**src/rtl/regfile_wb_arbiter.sv**
```systemverilog
// Round-robin arbiter sharing the register-file write-back port.
// One write accepted per cycle; winner registered into the output stage.
module regfile_wb_arbiter #(
    parameter int NREQ        = 3,
    parameter int DATAWIDTH   = 32,
    parameter int ADDRWIDTH   = 5,
    parameter int ZERO_REG_EN = 1,
    localparam int IW         = $clog2(NREQ)
) (
    input  logic                      clk_i,
    input  logic                      rst_ni,
    input  logic                      stall_i,
    input  logic [NREQ-1:0]           req_valid_i,
    input  logic [NREQ*ADDRWIDTH-1:0] req_addr_i,
    input  logic [NREQ*DATAWIDTH-1:0] req_data_i,
    output logic [NREQ-1:0]           req_ready_o,
    output logic                      rf_we_o,
    output logic [ADDRWIDTH-1:0]      rf_waddr_o,
    output logic [DATAWIDTH-1:0]      rf_wdata_o,
    output logic [IW-1:0]             grant_idx_o
);

    logic [IW-1:0]        ptr;
    logic [IW-1:0]        win;
    logic                 found;
    logic                 grant;
    logic [ADDRWIDTH-1:0] win_addr;
    logic [DATAWIDTH-1:0] win_data;
    int unsigned          idx;

    // Scan from ptr upward, wrapping; first valid requester wins.
    always_comb begin
        found = 1'b0;
        win   = '0;
        idx   = 0;
        for (int k = 0; k < NREQ; k++) begin
            idx = (int'(ptr) + k) % NREQ;
            if (!found && req_valid_i[idx]) begin
                found = 1'b1;
                win   = IW'(idx);
            end
        end
    end

    assign grant    = found && !stall_i && rst_ni;
    assign win_addr = req_addr_i[win*ADDRWIDTH +: ADDRWIDTH];
    assign win_data = req_data_i[win*DATAWIDTH +: DATAWIDTH];

    always_comb begin
        req_ready_o = '0;
        for (int i = 0; i < NREQ; i++) begin
            req_ready_o[i] = grant && (win == IW'(i));
        end
    end

    always_ff @(posedge clk_i or negedge rst_ni) begin
        if (!rst_ni) begin
            rf_we_o     <= 1'b0;
            rf_waddr_o  <= '0;
            rf_wdata_o  <= '0;
            grant_idx_o <= '0;
            ptr         <= '0;
        end else if (grant) begin
            // Writes to x0 complete the handshake but never reach the file.
            rf_we_o     <= !((ZERO_REG_EN != 0) && (win_addr == '0));
            rf_waddr_o  <= win_addr;
            rf_wdata_o  <= win_data;
            grant_idx_o <= win;
            ptr         <= (win == IW'(NREQ - 1)) ? '0 : win + IW'(1);
        end else begin
            rf_we_o <= 1'b0;
        end
    end

endmodule

```
**config.mk**
```make
export PLATFORM = asap7
export DESIGN_NAME = regfile_wb_arbiter
export DESIGN_NICKNAME = d
export VERILOG_FILES = /design/src/rtl/regfile_wb_arbiter.sv
export SDC_FILE = /design/constraint.sdc
export NUM_CORES = 1
export LEC_CHECK = 0
export ABC_AREA = 1
export BUFFER_PORTS_ARGS = -buffer_cell BUFx4_ASAP7_75t_R
export CAP_MARGIN = 10
export CORE_ASPECT_RATIO = 0.8
export CORE_UTILIZATION = 51
export CORNER = WC
export CTS_CLUSTER_SIZE = 28
export DETAILED_ROUTE_END_ITERATION = 8
export MAX_ROUTING_LAYER = M5
export PLACE_DENSITY = 0.87
export SLEW_MARGIN = 15
export SYNTH_ARGS = -nofsm -noshare
export SYNTH_HDL_FRONTEND = slang
export SYNTH_SLANG_ARGS = --single-unit
```
**constraint.sdc**
```tcl
# times in ps, capacitances in fF
create_clock -name clk_i -period 750 [get_ports clk_i]
set_input_delay 112.5 -clock clk_i [delete_from_list [all_inputs] [get_ports clk_i]]
set_output_delay 112.5 -clock clk_i [all_outputs]
set_load 5 [all_outputs]
```
==> impl_results.rst, run 1 <==
.. list-table::
   :header-rows: 1

   * - Metric
     - Value
   * - Count of max-cap constraint violations
     - 0
   * - Share of layout cells above drive strength 1
     - between 40% and 50%
   * - Ys flop type
     - DFFASRHQNx1
   * - H-Tree Level Count
     - 2
   * - Number of top-level pins
     - 160
   * - Cell count after synthesis
     - between 300 and 400
   * - CTS tree
     - done
   * - Peak VDD IR
     - between 2 and 3 mV
   * - Kind of launch point of the worst setup path
     - flip-flop
   * - GRT Residual Overflow
     - 0
   * - Final cell count without fillers
     - ~560
   * - Post-layout net count
     - between 600 and 700
   * - M3 routed WL
     - a little under 500 um
   * - Placer's final routability congestion estimate
     - 0.587
   * - DP Cell Count
     - around 550
   * - Library cell contributing the largest single delay on the critical path
     - DFFASRHQNx1
   * - Global routing usage summed across all routing layers
     - approximately 15%
   * - PwrDens
     - ~6600 mW/mm2
   * - Die Wd
     - between 10 and 15 um
   * - DIE AREA
     - 118 um2
   * - Worst clock skew
     - ~7 ps
   * - Commonest cells after routing, fill and taps aside
     - BUFx4, AO21x1, INVx1
   * - WL per Instance
     - around 1.9 um
   * - Required time worst endpoint
     - ~640 ps
   * - M4 routed WL
     - 175 um
   * - TNS Setup
     - 0 ps
   * - Post-layout power
     - 0.390 mW
   * - Async set or reset register ratio after synthesis
     - between 90% and 100%
   * - Library cell with the largest summed area after synthesis
     - DFFASRHQNx1
   * - Max Buffers Root-to-Sink
     - 2
   * - Measured slew at the worst slew-check pin
     - about 190 ps
   * - Largest driver fanout on the critical path
     - 38
   * - Portion of synthesized cell area occupied by the leading cell type
     - 39.0%
   * - Top area cells in the synthesized netlist
     - DFFASRHQNx1, AO21x1, AO22x1
   * - Number of different library cells in the post-synthesis netlist
     - 24
   * - Number of setup violations in the final report
     - 0
   * - Half-perimeter wire length of the detailed placement result
     - 829 um
   * - Wire length of the first global-routing pass
     - approximately 1.7 mm
   * - Maximum number of pins on one net before global-route repair
     - 39
   * - Count of vias placed by the detailed router
     - ~3700
   * - Standby leakage power
     - ~660 nW
   * - DRT Pass-1 Iters
     - 4
   * - Port Buffers
     - 159
   * - RSZ-0062 raised after global routing
     - no
   * - Cell-by-cell trace of the critical path
     - BUFx3 -> NAND2x1 -> NAND3x1 -> NAND2x1 -> NAND3x1 -> NAND3x1 -> BUFx3 -> AND2x2 -> BUFx4
   * - Clock slew at reported path FFs
     - around 57 ps
   * - Die height
     - a little under 10 um
   * - Detail Route Antenna Nets
     - 0
   * - Starting utilization of the core area
     - 53.6%
   * - Outcome
     - finished, final reports clean
   * - Post-synthesis to final-layout area growth
     - 49.0%
   * - DR iter-0 viols
     - 90
   * - WS Path Type
     - reg2out
   * - Std-Cell Core Area
     - 74.3 um2
   * - Sequential fraction of the synthesis area
     - roughly two fifths
   * - Yosys synthesis warning count
     - 1
   * - Minimum clock period
     - roughly 710 ps
   * - Detailed Route WL
     - 1.08 mm
   * - Detailed-routing wirelength on M2
     - between 300 and 400 um
   * - Leading cell type in the layout, fill and taps excluded
     - BUFx4
   * - Worst-Skew Late Latency
     - 79 ps
   * - Critical Path Most Common Cell
     - NAND3x1
   * - Highest clock rate
     - around 1400 MHz
   * - Number of hold-repair buffers added at the cts stage
     - 0
   * - Flip-flop and latch count after synthesis
     - about 40
   * - Via count of the first global-routing pass
     - 3561
   * - Max-slew violation count
     - 0
   * - Hold WC Path Type
     - in2async
   * - CP peak stage delay
     - approximately 150 ps
   * - Buffer cell driving the clock tree root
     - BUFx2
   * - Final period utilization
     - 94.9%
   * - Number of buffers created by CTS
     - 5
   * - Post-route DRC violation count
     - 0
   * - Data arrival time of the critical path
     - ~600 ps
   * - Antenna diode instance count
     - 0
   * - Clock sink count
     - between 40 and 50
   * - Crit. End Element
     - output port
   * - Via/cell ratio
     - roughly 6.5
   * - Average cell area after synthesis
     - 0.129 um2
   * - Standard-cell row count
     - 28
   * - Count of endpoints failing hold in the final timing report
     - 0
   * - Headroom to the max-slew limit
     - 40.5%
   * - Combined area of all synthesized cells
     - 39.8 um2
==> cells in the mapped netlist, drive strengths merged, types with 2 or more instances <==
library cell,count
NOR2,15
DFFASRHQN,41
AO22,32
NAND3,7
BUF,20
INV,51
AO21,72
NAND2,11
AOI21,13
NOR3,3
AND2,37
OR5,2
==> cell families (layout without fill, tap and decap cells) <==
group,count (synthesis),count (layout),share of synthesized area [%]
other,1,41,0.110
AOI/OAI and AO/OA,118,118,30.8
buffers and inverters,71,229,10.7
and+or+nand+nor,77,77,19.4
DFF,41,41,39.0
==> final timing paths <==
check                                            from                          to  slack [ps]  depth (start not counted)
setup / recovery           grant_idx_o[0]$_DFFE_PN0P_              req_ready_o[1]          38                          9
hold / removal                                 rst_ni   rf_waddr_o[2]$_DFFE_PN0P_          20                          1
setup reg to reg           grant_idx_o[0]$_DFFE_PN0P_           rf_we_o$_DFF_PN0_         167                         12
hold reg to reg            grant_idx_o[1]$_DFFE_PN0P_  grant_idx_o[1]$_DFFE_PN0P_         103                          2
max in group asynchronous                      rst_ni  rf_wdata_o[26]$_DFFE_PN0P_         542                          4
min in group clk_i                     req_data_i[65]   rf_wdata_o[1]$_DFFE_PN0P_          89                          3
==> layout make-up <==
cell class | count | area, um2
multi-input combinational | 195 | 20.0
timing repair buffer | 170 | 17.4
sequential | 41 | 15.5
fill | 414 | 14.9
inverter | 51 | 2.36
tie | 41 | 1.79
tap | 56 | 1.63
clock buffer | 7 | 0.612
clock inverter | 1 | 0.0729
==> worst max-delay path, delay by kind of cell, from the launching register on <==
kind | cells | cell delay (ps)
simple gates | 6 | 181
flops | 1 | 147
buf+inv | 3 | 189
==> through the flow <==
stage	worst slack, ps	hold slack [ps]	instance area (um2)	utilization, %
global route	9.12	11.7	59.4	79.9
floorplan	242	84.3	41.6	-
finish	38.3	19.9	59.4	79.9
CTS	5.97	17.9	58.6	78.9
detailed placement	106	104	57.9	78.0
global placement	120	103	57.9	78.0
==> metal layers <==
| layer | GRT usage [%] | share of wire, % | vias up |
|---|---|---|---|
| M7 | - | 0 | - |
| M4 | 4.23 | 16 | 99 |
| M1 | - | - | 1374 |
| M2 | 24.6 | 31 | 1852 |
| M6 | - | 0 | 0 |
| M5 | 5.54 | 8.2 | 0 |
| M3 | 20.9 | 45 | 343 |
==> report_power, final <==
part	internal (mW)	total (mW)	switching, mW
registers	0.0824	0.0929	0.0103
clock network	0.0103	0.0265	0.0162
logic	0.128	0.271	0.143
total	0.220	0.390	0.169
==> state kept, by name (all words and copies together), names as in the netlist <==
register and flops:
grant_idx_o 2, ptr 1, rf_waddr_o 5, rf_wdata_o 32, rf_we_o 1
==> what timing repair did <==
item | CTS | global route
setup endpoints to repair | 0 | 1
setup buffers | 0 | 4
gates resized for setup | 0 | 0
Note: power is estimated with default switching activity, not from simulation.
==> run 2, diff against run 1 <==
--- a/config.mk
+++ b/config.mk
@@ -9,6 +9,7 @@
 export BUFFER_PORTS_ARGS = -buffer_cell BUFx4_ASAP7_75t_R
 export CAP_MARGIN = 10
 export CORE_ASPECT_RATIO = 0.8
+export CORE_MARGIN = 1
 export CORE_UTILIZATION = 51
 export CORNER = WC
 export CTS_CLUSTER_SIZE = 28
==> constraint.sdc (replaced) <==
# times in ps, capacitances in fF
create_clock -name clk_i -period 910 [get_ports clk_i]
set_input_delay 136.5 -clock clk_i [delete_from_list [all_inputs] [get_ports clk_i]]
set_output_delay 136.5 -clock clk_i [all_outputs]
set_load 5 [all_outputs]
==> impl_results.rst, run 2 (synthesis gave the netlist of run 1 again) <==
.. list-table::
   :header-rows: 1

   * - Metric
     - Value
   * - H-Tree Level Count
     - 2 (unchanged)
   * - Leading cell type in the layout, fill and taps excluded
     - BUFx4
   * - Fraction of the core area covered by cells at the end of the flow
     - 78.7% (-1.2 points)
   * - Final period utilization
     - approximately 95%
   * - Number of setup violations in the final report
     - 0 (unchanged)
   * - Worst-Skew Late Latency
     - 79 ps (about the same)
   * - Required time worst endpoint
     - 774 ps (+136 ps)
   * - Via/cell ratio
     - 6.38 (-2.2%)
   * - Standby leakage power
     - 642 nW (-2.5%)
   * - CTS tree
     - done
   * - WS Path Type
     - reg2out
   * - Post-layout power
     - 0.318 mW (-19%)
   * - CP peak stage delay
     - 152 ps (+6 ps)
   * - PwrDens
     - 5430 mW/mm2 (-17%)
   * - Cell-by-cell trace of the critical path
     - INVx3 -> NAND3x1 -> NAND2x1 -> NOR2x1 -> NAND3x1 -> NAND3x1 -> BUFx2 -> AND2x2 -> BUFx4
   * - Reg with most FFs
     - rf_wdata_o
   * - Post-layout net count
     - 614 (-1.3%)
   * - Switching power of the nets
     - 0.139 mW (-18%)
   * - Via count of the first global-routing pass
     - 3551 (-0.28%)
   * - Max Buffers Root-to-Sink
     - 2 (unchanged)
   * - Switching fraction of total power
     - 43.6% (+0.27 points)
   * - Detail Route Antenna Nets
     - 0 (unchanged)
   * - Global routing usage summed across all routing layers
     - 14.7% (+0.16 points)
   * - Sequential Power Share
     - 24.5% (+0.7 points)
   * - Number of buffers created by CTS
     - 5 (unchanged)
   * - Minimum clock period
     - 866 ps
   * - Std-Cell Core Area
     - 74.3 um2 (unchanged)
   * - Number of flip-flops under the largest register name
     - 32 (unchanged)
   * - DR iter-0 viols
     - 97 (+7.8%)
   * - Library cell contributing the largest single delay on the critical path
     - DFFASRHQNx1
   * - Total internal power
     - 0.178 mW (-19%)
   * - Clock network fraction of total power
     - 7.0% (+0.2 points)
   * - Number of top-level pins
     - 160 (unchanged)
   * - Outcome
     - finished, final reports clean
   * - Clock sink count
     - 41 (unchanged)
   * - Starting utilization of the core area
     - 53.6% (unchanged)
   * - Crit. End Element
     - output port
   * - Kind of launch point of the worst setup path
     - flip-flop
   * - Maximum number of pins on one net before global-route repair
     - 43 (+10%)
   * - DRT Pass-1 Iters
     - 3 (-1)
   * - Worst clock skew
     - 6.44 ps (-0.557 ps)
   * - Count of max-cap constraint violations
     - 0 (unchanged)
   * - Critical Path Most Common Cell
     - NAND3x1
   * - TNS Setup
     - 0 ps (unchanged)
   * - Data arrival time of the critical path
     - 729 ps (+130 ps)
   * - Headroom to the max-slew limit
     - 35.4% (-5.1 points)
   * - FILL cells
     - 420 (+1.4%)
   * - M4 routed WL
     - 181 um (+3.4%)
   * - Largest driver fanout on the critical path
     - 23 (-39%)
   * - Highest Signal Layer
     - M5
   * - Max-slew violation count
     - 0 (unchanged)
   * - Commonest cells after routing, fill and taps aside
     - BUFx4, AO21x1, INVx1
   * - M3 routed WL
     - 460 um (-4.4%)
   * - Port Buffers
     - 159 (unchanged)
   * - Die height
     - 9.90 um (unchanged)
   * - Buffer cell driving the clock tree root
     - BUFx2
   * - Detailed Route WL
     - 1.06 mm (-1.6%)
   * - Antenna diode instance count
     - 0 (unchanged)
   * - Half-perimeter wire length of the detailed placement result
     - 844 um (+1.9%)
   * - GRT Residual Overflow
     - 0 (unchanged)
   * - Peak VDD IR
     - 1.94 mV (-32%)
   * - Share of layout cells above drive strength 1
     - 44.4% (-0.88 points)
   * - Measured slew at the worst slew-check pin
     - 207 ps (+16.5 ps)
   * - Comb power frac
     - 68.5% (-0.9 points)
   * - Number of hold-repair buffers added at the cts stage
     - 0 (unchanged)
   * - Wire length of the first global-routing pass
     - 1.70 mm (+1.1%)
   * - DIE AREA
     - 118 um2 (unchanged)
   * - WL per Instance
     - 1.91 um (-0.16%)
   * - RSZ-0062 raised after global routing
     - no
   * - Post-synthesis to final-layout area growth
     - 46.8%
   * - Post-route DRC violation count
     - 0 (unchanged)
   * - Hold WC Path Type
     - in2async
   * - Die Wd
     - 11.9 um (unchanged)
   * - Largest regs
     - rf_wdata_o x32, rf_waddr_o x5, grant_idx_o x2
   * - Placer's final routability congestion estimate
     - 0.578 (-1.6%)
   * - Clock slew at reported path FFs
     - 56 ps (about the same)
   * - Detailed-routing wirelength on M2
     - 324 um (-2.1%)
   * - Standard-cell row count
     - 28 (unchanged)
   * - Highest clock rate
     - 1160 MHz
   * - Count of endpoints failing hold in the final timing report
     - 0 (unchanged)
   * - Count of vias placed by the detailed router
     - 3536 (-3.6%)
-- run 2: cell types whose count changed in the layout (fill, tap and decap cells not counted), sizes merged --
cell,delta
BUF,-8
-- run 2: worst max-delay path, delay by kind of cell (launching register included) --
family	cells	cell delay (ps)
buffers and inverters	3	206
DFF	1	152
and+or+nand+nor	6	276
-- run 2: metrics by stage --
stage          instances  setup slack (ps)  hold WS (ps)  instance area [um2]
2_1_floorplan        348               372           108                 41.6
3_3_place_gp         546               157           103                 57.8
3_5_place_dp         546               146           103                 57.8
4_1_cts              554              43.1          75.6                 58.5
5_1_grt              554              5.70          70.9                 58.5
6_report             554              44.2          72.7                 58.5
-- run 2: layer usage --
metal	global-route usage, %	vias to the layer above
M7	-	-
M6	-	0
M5	5.82	0
M4	3.58	97
M3	21.2	302
M2	25.2	1779
M1	-	1358
-- run 2: power by group through the flow --
stage               Sequential, mW  Combinational, mW  Clock [mW]
floorplan                   0.0753              0.172           0
global placement            0.0788              0.215           0
detailed placement          0.0792              0.218           0
CTS                         0.0779              0.218      0.0224
global route                0.0790              0.228      0.0236
finish                      0.0779              0.218      0.0221
-- run 2: timing repair --
item | CTS | global route
resized for setup | 0 | 1
endpoints found under the hold margin | 0 | 0
endpoints found under the setup margin | 0 | 1
setup buffers | 0 | 0
-- run 2: final timing paths --
path | startpoint | depth (start not counted) | slack, ps | end
worst min-delay path | rst_ni | 1 | 73 | rf_waddr_o[1]$_DFFE_PN0P_
worst max register to register | ptr[0]$_DFFE_PN0P_ | 11 | 217 | rf_we_o$_DFF_PN0_
max in group asynchronous | rst_ni | 1 | 785 | rf_wdata_o[3]$_DFFE_PN0P_
worst max-delay path | ptr[0]$_DFFE_PN0P_ | 9 | 44 | req_ready_o[1]
min in group clk_i | grant_idx_o[1]$_DFFE_PN0P_ | 2 | 102 | grant_idx_o[1]$_DFFE_PN0P_
worst min register to register | grant_idx_o[1]$_DFFE_PN0P_ | 2 | 102 | grant_idx_o[1]$_DFFE_PN0P_
-- run 2: area by class of cell --
class / count / area [um2] / share of cell area, %
repair buffers: 162 / 16.4 / 28.1
flip-flops and latches: 41 / 15.5 / 26.6
multi-input cells: 195 / 20.0 / 34.2
inverters: 51 / 2.38 / 4.06
tie cells: 41 / 1.79 / 3.07
clock inverters: 1 / 0.0729 / 0.125
well taps: 56 / 1.63 / 2.79
clock buffers: 7 / 0.612 / 1.05
